$ cat config.mk
export PLATFORM = asap7
export DESIGN_NAME = glb_tile_st_dma_flat
export DESIGN_NICKNAME = d
export VERILOG_FILES = /design/src/rtl/glb_tile_st_dma_pkg.sv /design/src/rtl/glb_tile_st_dma_if.sv /design/src/rtl/glb_hdr_fifo.sv /design/src/rtl/glb_tile_st_dma.sv /design/src/flat_wrapper.sv
export SDC_FILE = /design/constraint.sdc
export NUM_CORES = 1
export LEC_CHECK = 0
export BUFFER_PORTS_ARGS = -buffer_cell BUFx2_ASAP7_75t_R
export CAP_MARGIN = 10
export CORE_MARGIN = 1
export CORE_UTILIZATION = 50
export CORNER = TC
export DETAILED_ROUTE_END_ITERATION = 8
export PLACE_DENSITY = 0.78
export SLEW_MARGIN = 0
export SYNTH_ARGS = -nofsm -noshare
export SYNTH_HDL_FRONTEND = slang
export SYNTH_SLANG_ARGS = --single-unit
export TNS_END_PERCENT = 50
$ cat constraint.sdc
# times in ps, capacitances in fF
create_clock -name clk -period 470 [get_ports clk]
set_clock_uncertainty 10 [all_clocks]
set_input_delay 70.5 -clock clk [delete_from_list [all_inputs] [get_ports clk]]
set_output_delay 70.5 -clock clk [all_outputs]
set_load 10 [all_outputs]
$ cat src/rtl/glb_tile_st_dma_pkg.sv
// Shared types and widths for the GLB tile store-DMA.
// Header, write-packet and FSM state definitions.
package glb_tile_st_dma_pkg;

  localparam int QUEUE_DEPTH = 4;
  localparam int GLB_ADDR_WIDTH = 22;
  localparam int BANK_DATA_WIDTH = 64;
  localparam int CGRA_DATA_WIDTH = 16;
  localparam int MAX_NUM_WORDS_WIDTH = 21;
  localparam int BANK_STRB_WIDTH = BANK_DATA_WIDTH / 8;
  localparam int HDR_CNT_WIDTH = $clog2(QUEUE_DEPTH) + 1;

  typedef struct packed {
    logic                           valid;
    logic [GLB_ADDR_WIDTH-1:0]      start_addr;
    logic [MAX_NUM_WORDS_WIDTH-1:0] num_words;
  } dma_st_header_t;

  typedef struct packed {
    logic                       wr_en;
    logic [GLB_ADDR_WIDTH-1:0]  wr_addr;
    logic [BANK_STRB_WIDTH-1:0] wr_strb;
    logic [BANK_DATA_WIDTH-1:0] wr_data;
  } wr_packet_t;

  typedef enum logic [1:0] {
    IDLE,
    ACTIVE,
    DONE
  } st_dma_state_e;

  function automatic logic [GLB_ADDR_WIDTH-1:0] line_addr(
    input logic [GLB_ADDR_WIDTH-1:0] a
  );
    return {a[GLB_ADDR_WIDTH-1:3], 3'b000};
  endfunction

endpackage

$ cat src/rtl/glb_tile_st_dma_if.sv
// Stream-in / packet-out bundle of the store-DMA.
// Master is the CGRA/arbiter side, slave is the DMA.
interface glb_tile_st_dma_if;
  import glb_tile_st_dma_pkg::*;

  logic [CGRA_DATA_WIDTH-1:0] strm_data_f2g;
  logic                       strm_valid_f2g;
  wr_packet_t                 wr_packet;

  modport master (
    output strm_data_f2g,
    output strm_valid_f2g,
    input  wr_packet
  );

  modport slave (
    input  strm_data_f2g,
    input  strm_valid_f2g,
    output wr_packet
  );

endinterface

$ cat src/rtl/glb_hdr_fifo.sv
// Synchronous header FIFO with count/full/empty.
// Push while full and pop while empty are ignored.
module glb_hdr_fifo
  import glb_tile_st_dma_pkg::*;
#(
  parameter int DEPTH = QUEUE_DEPTH,
  localparam int AW = (DEPTH > 1) ? $clog2(DEPTH) : 1,
  localparam int CW = $clog2(DEPTH) + 1
) (
  input  logic           clk,
  input  logic           reset_n,
  input  logic           push,
  input  dma_st_header_t din,
  input  logic           pop,
  output dma_st_header_t dout,
  output logic [CW-1:0]  count,
  output logic           full,
  output logic           empty
);

  dma_st_header_t mem [DEPTH];
  logic [AW-1:0]  wr_ptr;
  logic [AW-1:0]  rd_ptr;
  logic           do_push;
  logic           do_pop;

  assign full    = (count == CW'(DEPTH));
  assign empty   = (count == '0);
  assign do_push = push && !full;
  assign do_pop  = pop && !empty;
  assign dout    = mem[rd_ptr];

  always_ff @(posedge clk or negedge reset_n) begin
    if (!reset_n) begin
      wr_ptr <= '0;
      rd_ptr <= '0;
      count  <= '0;
      for (int i = 0; i < DEPTH; i++) begin
        mem[i] <= '0;
      end
    end else begin
      if (do_push) begin
        mem[wr_ptr] <= din;
        wr_ptr <= (wr_ptr == AW'(DEPTH - 1)) ? '0 : wr_ptr + 1'b1;
      end
      if (do_pop) begin
        rd_ptr <= (rd_ptr == AW'(DEPTH - 1)) ? '0 : rd_ptr + 1'b1;
      end
      count <= count + CW'(do_push) - CW'(do_pop);
    end
  end

endmodule

$ cat src/rtl/glb_tile_st_dma.sv
// GLB tile store-DMA: header queue + 16-to-64 bit
// packing into byte-strobed bank write packets.
module glb_tile_st_dma
  import glb_tile_st_dma_pkg::*;
(
  input  logic                     clk,
  input  logic                     reset_n,
  input  logic                     st_dma_en,
  input  logic                     hdr_push,
  input  dma_st_header_t           cfg_hdr,
  output logic                     hdr_full,
  output logic [HDR_CNT_WIDTH-1:0] hdr_count,
  glb_tile_st_dma_if.slave         strm,
  output logic                     st_dma_busy,
  output logic                     st_dma_done_pulse
);

  st_dma_state_e state_q, state_d;

  logic [GLB_ADDR_WIDTH-1:0]      addr_q, addr_d;
  logic [MAX_NUM_WORDS_WIDTH-1:0] words_q, words_d;
  logic [BANK_DATA_WIDTH-1:0]     line_q, line_d, line_w;
  logic [BANK_STRB_WIDTH-1:0]     strb_q, strb_d, strb_w;
  wr_packet_t                     pkt_q, pkt_d;
  logic [1:0]                     lane;
  logic                           pop;
  logic                           empty;
  dma_st_header_t                 head;
  logic                           unused_hdr_bits;

  assign unused_hdr_bits = ^{head.valid, head.start_addr[0]};

  glb_hdr_fifo #(
    .DEPTH (QUEUE_DEPTH)
  ) u_hdr_fifo (
    .clk     (clk),
    .reset_n (reset_n),
    .push    (hdr_push && cfg_hdr.valid),
    .din     (cfg_hdr),
    .pop     (pop),
    .dout    (head),
    .count   (hdr_count),
    .full    (hdr_full),
    .empty   (empty)
  );

  always_comb begin
    state_d = state_q;
    addr_d  = addr_q;
    words_d = words_q;
    line_d  = line_q;
    strb_d  = strb_q;
    pkt_d   = '0;
    pop     = 1'b0;
    lane    = addr_q[2:1];
    line_w  = line_q;
    strb_w  = strb_q;
    unique case (state_q)
      IDLE: begin
        if (st_dma_en && !empty) begin
          pop     = 1'b1;
          addr_d  = {head.start_addr[GLB_ADDR_WIDTH-1:1], 1'b0};
          words_d = head.num_words;
          line_d  = '0;
          strb_d  = '0;
          state_d = (head.num_words == '0) ? DONE : ACTIVE;
        end
      end
      ACTIVE: begin
        if (words_q == '0) begin
          state_d = DONE;
        end else if (strm.strm_valid_f2g) begin
          line_w[{lane, 4'b0000} +: CGRA_DATA_WIDTH] = strm.strm_data_f2g;
          strb_w[{lane, 1'b0} +: 2] = 2'b11;
          // Close the line on the top lane or the final word
          if (lane == 2'd3 || words_q == MAX_NUM_WORDS_WIDTH'(1)) begin
            pkt_d.wr_en   = 1'b1;
            pkt_d.wr_addr = line_addr(addr_q);
            pkt_d.wr_strb = strb_w;
            pkt_d.wr_data = line_w;
            line_d = '0;
            strb_d = '0;
          end else begin
            line_d = line_w;
            strb_d = strb_w;
          end
          addr_d  = addr_q + GLB_ADDR_WIDTH'(2);
          words_d = words_q - MAX_NUM_WORDS_WIDTH'(1);
          if (words_q == MAX_NUM_WORDS_WIDTH'(1)) begin
            state_d = DONE;
          end
        end
      end
      DONE: state_d = IDLE;
      default: state_d = IDLE;
    endcase
  end

  always_ff @(posedge clk or negedge reset_n) begin
    if (!reset_n) begin
      state_q <= IDLE;
      addr_q  <= '0;
      words_q <= '0;
      line_q  <= '0;
      strb_q  <= '0;
      pkt_q   <= '0;
    end else begin
      state_q <= state_d;
      addr_q  <= addr_d;
      words_q <= words_d;
      line_q  <= line_d;
      strb_q  <= strb_d;
      pkt_q   <= pkt_d;
    end
  end

  assign strm.wr_packet    = pkt_q;
  assign st_dma_busy       = (state_q != IDLE);
  assign st_dma_done_pulse = (state_q == DONE);

endmodule

$ cat src/flat_wrapper.sv
// flat-port wrapper written by rule: the top's interface ports become plain ports
module glb_tile_st_dma_flat import glb_tile_st_dma_pkg::*;
  (clk, reset_n, st_dma_en, hdr_push, cfg_hdr, hdr_full, hdr_count, st_dma_busy, st_dma_done_pulse, strm_strm_data_f2g, strm_strm_valid_f2g, strm_wr_packet);
  glb_tile_st_dma_if strm_i ();
  input  logic clk;
  input  logic reset_n;
  input  logic st_dma_en;
  input  logic hdr_push;
  input  dma_st_header_t cfg_hdr;
  output logic hdr_full;
  output logic [HDR_CNT_WIDTH-1:0] hdr_count;
  output logic st_dma_busy;
  output logic st_dma_done_pulse;
  input wire logic [$bits(strm_i.strm_data_f2g)-1:0] strm_strm_data_f2g;
  input wire logic [$bits(strm_i.strm_valid_f2g)-1:0] strm_strm_valid_f2g;
  output wire logic [$bits(strm_i.wr_packet)-1:0] strm_wr_packet;
  assign strm_i.strm_data_f2g = strm_strm_data_f2g;
  assign strm_i.strm_valid_f2g = strm_strm_valid_f2g;
  assign strm_wr_packet = strm_i.wr_packet;
  glb_tile_st_dma u_core (.clk(clk), .reset_n(reset_n), .st_dma_en(st_dma_en), .hdr_push(hdr_push), .cfg_hdr(cfg_hdr), .hdr_full(hdr_full), .hdr_count(hdr_count), .strm(strm_i), .st_dma_busy(st_dma_busy), .st_dma_done_pulse(st_dma_done_pulse));
endmodule
==> impl_results.md, run 1 <==
- Status: finished clean
- Vias in the first global route: about 16,000
- Final min period: ~430 ps
- Slowest cell on crit path: DFFASRHQNx1
- Core ar.: between 500 and 600 um2
- VDD IR max: about 3.5 mV
- Leakage Power: between 200 and 250 nW
- Skew-Pair Late Insertion Delay: 92 ps
- P per Cell Area: 7350 nW/um2
- Crit path cell chain: AND4x2 -> AND2x4 -> AND5x2 -> OA21x2 -> NAND2x2 -> INVx2 -> BUFx6f -> OA211x2
- Area growth syn-to-layout: 15.0%
- Max frequency: roughly 2300 MHz
- Post-synthesis sequential area ratio: 0.544
- Layout cell share with drive strength beyond 1: 0.247
- First-pass DRT Iterations: 7
- H-tree levels: 1
- Hpwl dp: 3620 um
- Boundary pin count: about 170
- Die Y: 25.1 um
- Nets@finish: 2,377
- Final number of setup-violating endpoints: 0
- Grt total ovfl: 0
- Worst min-delay path class: input port to register
- Crit start category: register
- CTS buffer count: 21
- Cell Area, Placed: about 300 um2
- CTS tree: built
- Pins Over Slew Limit: 0
- Main synth FF type: DFFASRHQNx1
- Port Buffers: around 160
- Clock tree root driver cell: BUFx8
- R2R setup slack: 44 ps
- Post-CTS resize count: 0
- CP Buf/Inv Count: 2
- Max_cap viols: 0
- Seq pwr share: 0.428
- Crit path required time: between 500 and 600 ps
- Hold Vio Cnt, Final: 0
- Setup ws final: between 40 and 50 ps
- Ys async rst share: 1.00
- Min-delay src: strm_strm_data_f2g[4]
- DP Worst Slack: 55.7 ps
- Synth Instances: 1,777
- Hold_ws: about 3.6 ps
- Critical Path AT: a little under 500 ps
- Reg-to-Reg Start: u_core.words_q[8]$_DFFE_PN0P_
- Overall power: ~2.3 mW
- Row count: 85
- Final Cell Area: 307 um2
- GRT Util Overall: 0.101
- Slew HR: 0.136
- Switching share of power: 0.361
- Yosys top cell area share: 0.544
- Fin crit share: 0.907
- Detailed-route via count: ~18,000
- Gate power share: 0.281
- # hold bufs at CTS: 47
- ANT cells: 0
- Most frequent cells after synthesis: 383 x DFFASRHQNx1, 268 x AO21x1, 233 x INVx1, 164 x NOR2x1, 135 x OA211x2
- Worst path max stage delay: a little over 80 ps
- Hold EP: u_core.line_q[20]$_DFFE_PN0P_
- Top-count cell post-synth: DFFASRHQNx1
- Die area: around 630 um2
- Clock sinks: 383
- Largest net degree at the start of global routing: 140
- Setup_tns: 0 ps
- Via density: a little over 7
- Drt total wl: 5350 um
- Starting Density: 0.505
- Setup Crit Path Kind: register to register
- Clock buffer depth: 3
- Post-synthesis cell type count: 38
- Antenna-violating nets left: 0
- Placer Congestion: 0.554
- Postcts setup bufs: 0
- Crit Path Max Fanout: 44
- RSZ-0062 raised after global routing: no
- Flops & latches, synth: roughly 380
- Clock Power Share: 0.291
- Net Switching: 0.815 mW
- Synth area leader: DFFASRHQNx1
- Residual DRC: 0
- Hold path depth: 2
- First-pass GRT wire length: ~8500 um
- YS warnings: 1
- Per-cell routed wire length: approximately 2.1 um
- Clk pin slew, worst setup/hold paths: 18 ps
- DR iter-0 viols: 469
- Post-Syn Area: ~270 um2
- R2r worst-path depth: 8
- Die width: ~25 um
- Ranking of synthesized cells by area: DFFASRHQNx1 54%, AO21x1 8.8%, OA211x2 5.9%
- Syn_area_per_cell: about 0.15 um2
- Slew @ Worst Pin: ~280 ps
- Crit path max-delay family: simple AND/OR/NAND/NOR gates
- Worst r2r dst: u_core.strm.wr_packet[4]$_DFF_PN0_
- Crit end category: register
- Power Internal: approximately 1.4 mW
[worst register-to-register path: stages, from the launching register on]
cell	delay, ps
DFFASRHQNx1	82
AND4x2	57
AND2x4	28
AND5x2	43
OA21x2	44
NAND2x2	19
INVx2	34
BUFx6f	46
OA211x2	40
[routing by layer]
| metal | track usage | vias up | routed length (um) |
|---|---|---|---|
| M3 | 0.214 | 1268 | 2720 |
| M1 | - | 6576 | - |
| M6 | 0 | 0 | 0 |
| M5 | 0.0133 | 0 | 100 |
| M4 | 0.0195 | 104 | 657 |
| M7 | 0 | - | 0 |
| M2 | 0.247 | 9919 | 1870 |
[worst max-delay path by stage]
stage | from | endpoint | slack (ps) | cells past startpoint
finish | u_core.words_q[8]$_DFFE_PN0P_ | u_core.strm.wr_packet[4]$_DFF_PN0_ | 44 | 8
global route | u_core.words_q[8]$_DFFE_PN0P_ | u_core.strm.wr_packet[4]$_DFF_PN0_ | 32 | 8
global placement | u_core.words_q[8]$_DFFE_PN0P_ | u_core.strm.wr_packet[52]$_DFF_PN0_ | 62 | 8
floorplan | u_core.u_hdr_fifo.count[2]$_DFF_PN0_ | u_core.line_q[22]$_DFFE_PN0P_ | 116 | 8
detailed placement | u_core.words_q[8]$_DFFE_PN0P_ | u_core.strm.wr_packet[10]$_DFF_PN0_ | 56 | 8
CTS | u_core.words_q[8]$_DFFE_PN0P_ | u_core.strm.wr_packet[52]$_DFF_PN0_ | 51 | 8
[kinds of logic (layout without fill, tap and decap cells)]
kind of cell | count (synthesis) | count (layout) | share of synthesized area
other | 2 | 386 | 0.000328
AND/OR/NAND/NOR | 446 | 446 | 0.149
AO/OA/AOI/OAI | 581 | 581 | 0.227
adder cells (fa/ha/maj) | 1 | 1 | 0.000764
flip-flops | 383 | 383 | 0.544
buffers and inverters | 356 | 519 | 0.0741
XOR/XNOR | 8 | 8 | 0.00480
[power groups by stage]
stage	combinational, mW	clock [mW]	sequential (mW)
after floorplan	0.523	0	0.973
after global placement	0.617	0	0.983
after detailed placement	0.624	0	0.985
after CTS	0.632	0.661	0.967
after global routing	0.664	0.689	0.972
final	0.635	0.656	0.966
[placed cells by master (no fill, tap or decap), drive strengths merged, types with 11 or more instances in the layout]
cell type	instances
AND3	29
AND2	62
NOR2	164
DFFASRHQN	383
AO22	59
OR3	20
OR4	12
AND4	11
OA21	44
OA211	135
INV	244
TIEHI	383
AOI21	31
OR2	31
AO21	268
NAND2	111
BUF	274
OAI21	25
[state kept, by name, indices dropped and copies added, names as in the netlist]
signal	cells
u_core.addr_q	21
u_core.line_q	64
u_core.state_q	2
u_core.strb_q	8
u_core.strm.wr_packet	92
u_core.u_hdr_fifo.count	3
u_core.u_hdr_fifo.mem	168
u_core.u_hdr_fifo.rd_ptr	2
u_core.u_hdr_fifo.wr_ptr	2
u_core.words_q	21
[through the flow]
| stage | std cells | utilization |
|---|---|---|
| 3_5_place_dp | 2410 | 0.559 |
| 5_1_grt | 2494 | 0.581 |
| 2_1_floorplan | 2161 | - |
| 4_1_cts | 2493 | 0.580 |
| 3_3_place_gp | 2410 | 0.559 |
| 6_report | 2494 | 0.581 |
[final cells by class]
type	instances	area, um2
multi-input cells	1036	102
tie cells	386	16.9
repair buffers	247	19.7
inverters	236	10.4
clock inverters	9	1.02
clock buffers	27	7.07
well taps	170	4.96
fillers	2545	222
flip-flops and latches	383	145
Power figures use the tool's default switching activity.
==> run 2, diff against run 1 <==
==> constraint.sdc (replaced) <==
# times in ps, capacitances in fF
create_clock -name clk -period 470 [get_ports clk]
set_clock_uncertainty 10 [all_clocks]
set_input_delay 94 -clock clk [delete_from_list [all_inputs] [get_ports clk]]
set_output_delay 94 -clock clk [all_outputs]
set_load 10 [all_outputs]
==> run 2 against run 1 <==
Design area shrank 0.75%. Clock-buffer cell count is 3 higher. Via count is 0.63% lower. Flip-flop and latch count stayed put. Critical path depth did not move. Final cell count shrank 1.5%. Clock power increased by 5.8%. Sequential share of layout area is 0.35 points higher. Combinational power shrank 0.8%. First-iteration DRC count grew 26%. Wire length is 1.1% higher. Total power grew 1.5%.
==> impl_results.md, run 2 (synthesis gave the netlist of run 1 again) <==
- Hpwl dp: 3770 um (+4.2%)
- Final number of setup-violating endpoints: 0 (unchanged)
- Per-cell routed wire length: 2.20 um (+2.7%)
- Max_cap viols: 0 (unchanged)
- Die area: 631 um2 (unchanged)
- Row count: 85 (unchanged)
- Overall power: 2.29 mW (+1.5%)
- CP startpoint: u_core.words_q[8]$_DFFE_PN0P_
- DR top layer: M5
- Reg area: 145 um2 (unchanged)
- Slew @ Worst Pin: 245 ps (-31.3 ps)
- Die Y: 25.1 um (unchanged)
- Residual DRC: 0 (unchanged)
- Max frequency: 2370 MHz (+1.2%)
- Setup Crit Path Kind: register to register
- Area growth syn-to-layout: 14.2%
- Max FFs per register: 168 (unchanged)
- Clock buffer depth: 3 (unchanged)
- Crit end category: register
- Critical Path AT: 481 ps (-4 ps)
- DP Worst Slack: 57.3 ps (+1.59 ps)
- Status: finished clean
- Clock tree root driver cell: BUFx8
- Area of the multi-input gates: 102 um2 (unchanged)
- Core ar.: 529 um2 (unchanged)
- Setup ws final: 48.8 ps (+5.23 ps)
- Port Buffers: 161 (unchanged)
- DR iter-0 viols: 590 (+26%)
- Boundary pin count: 166 (unchanged)
- Grt total ovfl: 0 (unchanged)
- CTS buffer count: 21 (unchanged)
- Setup_tns: 0 ps (unchanged)
- Placer Congestion: 0.566 (+2.2%)
- Worst min-delay path class: input port to async pin
- Reg-to-Reg Start: u_core.words_q[8]$_DFFE_PN0P_
- RSZ-0062 raised after global routing: no
- H-tree levels: 1 (unchanged)
- Die width: 25.1 um (unchanged)
- Most frequent cells in the layout: 383 x DFFASRHQNx1, 383 x TIEHIx1, 267 x AO21x1
- Fin crit share: 0.896 (-0.0111)
- GRT Util Overall: 0.102 (+0.00112)
- ANT cells: 0 (unchanged)
- M4 wire length: 672 um (+2.3%)
- Antenna-violating nets left: 0 (unchanged)
- Pins Over Slew Limit: 0 (unchanged)
- Cells after DPL: 2,418 (+0.33%)
- Fill cells: 2,640 (+3.7%)
- CTS tree: built
- Clk pin slew, worst setup/hold paths: 17 ps (about the same)
- Leakage Power: 235 nW (-0.45%)
- Layout cell share with drive strength beyond 1: 0.235 (-0.0122)
- Final min period: 421 ps (-5.23 ps)
- Crit path required time: 529 ps (about the same)
- First-pass DRT Iterations: 4 (-3)
- Largest net degree at the start of global routing: 114 (-19%)
- Final Cell Area: 305 um2 (-0.75%)
- P per Cell Area: 7510 nW/um2 (+2.2%)
- Crit start category: register
- Cell Area, Placed: 296 um2 (+0.20%)
- Skew-Pair Late Insertion Delay: 95 ps (+3 ps)
- Clock sinks: 383 (unchanged)
- Reg with most FFs: u_core.u_hdr_fifo.mem
- WL M3: 2740 um (+0.40%)
- Final core occ: 0.576 (-0.00433)
- Hold Vio Cnt, Final: 0 (unchanged)
- Wl on M2: 1880 um (+0.64%)
- Via density: 7.23 (+0.86%)
- Hold_ws: 12.9 ps (+9.31 ps)
- Nets@finish: 2,338 (-1.6%)
- Detailed-route via count: 17,800 (-0.63%)
- VDD IR max: 3.24 mV (-7.7%)
- Drt total wl: 5410 um (+1.1%)
- First-pass GRT wire length: 8580 um (+1.1%)
- Layout Cells excl Fill: 2,457 (-1.5%)
- Starting Density: 0.505 (unchanged)
- Post-CTS resize count: 0 (unchanged)
- R2r worst-path depth: 8 (unchanged)
- Vias in the first global route: 16,100 (-0.61%)
- Crit Path Max Fanout: 27 (-39%)
- Slew HR: 0.233 (+0.0977)
==> run 2: changes by cell type in the layout (fill, tap and decap cells not counted), moves of 2 or more <==
| cell | before | now |
|---|---|---|
| BUFx2 | 211 | 162 |
| BUFx3 | 25 | 32 |
| BUFx6f | 8 | 12 |
| BUFx8 | 6 | 9 |
| INVx4 | 4 | 1 |
| INVx6 | 0 | 2 |
==> run 2: repair_timing <==
item                                    in CTS  in global routing
hold endpoints to repair                     0                  2
endpoints found under the setup margin       0                  0
hold buffers                                 0                  1
setup buffers                                0                  0
==> run 2: final cells by class <==
class                   count  share of cell area
flip-flops and latches    383               0.476
multi-input cells        1036               0.335
tie cells                 386              0.0554
repair buffers            208              0.0553
inverters                 236              0.0340
clock buffers              30              0.0258
well taps                 170              0.0163
clock inverters             8             0.00258
==> run 2: path summary, 6_finish.rpt <==
kind	to	slack, ps
worst max-delay path	u_core.strm.wr_packet[55]$_DFF_PN0_	49
worst min-delay path	u_core.strm.wr_packet[94]$_DFF_PN0_	13
worst max register to register	u_core.strm.wr_packet[55]$_DFF_PN0_	49
worst min register to register	u_core.words_q[15]$_DFFE_PN0P_	49
max in group asynchronous	u_core.line_q[50]$_DFFE_PN0P_	243
min in group clk	u_core.u_hdr_fifo.mem[89]$_DFFE_PN0P_	13
==> run 2: metal layers <==
metal  vias to the layer above  GRT usage
M4                         118     0.0192
M6                           0          0
M3                        1240      0.216
M5                           0     0.0181
M7                           -          0
M1                        6500          -
M2                        9896      0.246
==> run 2: worst max-delay path, stage by stage (launching register included) <==
cell	delay, ps
DFFASRHQNx1	81
AND4x2	56
AND2x4	27
AND5x2	42
OA21x2	44
NAND2x2	16
INVx2	42
BUFx3	41
OA211x2	30
==> run 2: power breakdown <==
group | switching, mW | internal, mW | total [mW]
registers | 0.0704 | 0.895 | 0.966
clock network | 0.336 | 0.358 | 0.694
logic | 0.411 | 0.219 | 0.630
total | 0.817 | 1.47 | 2.29
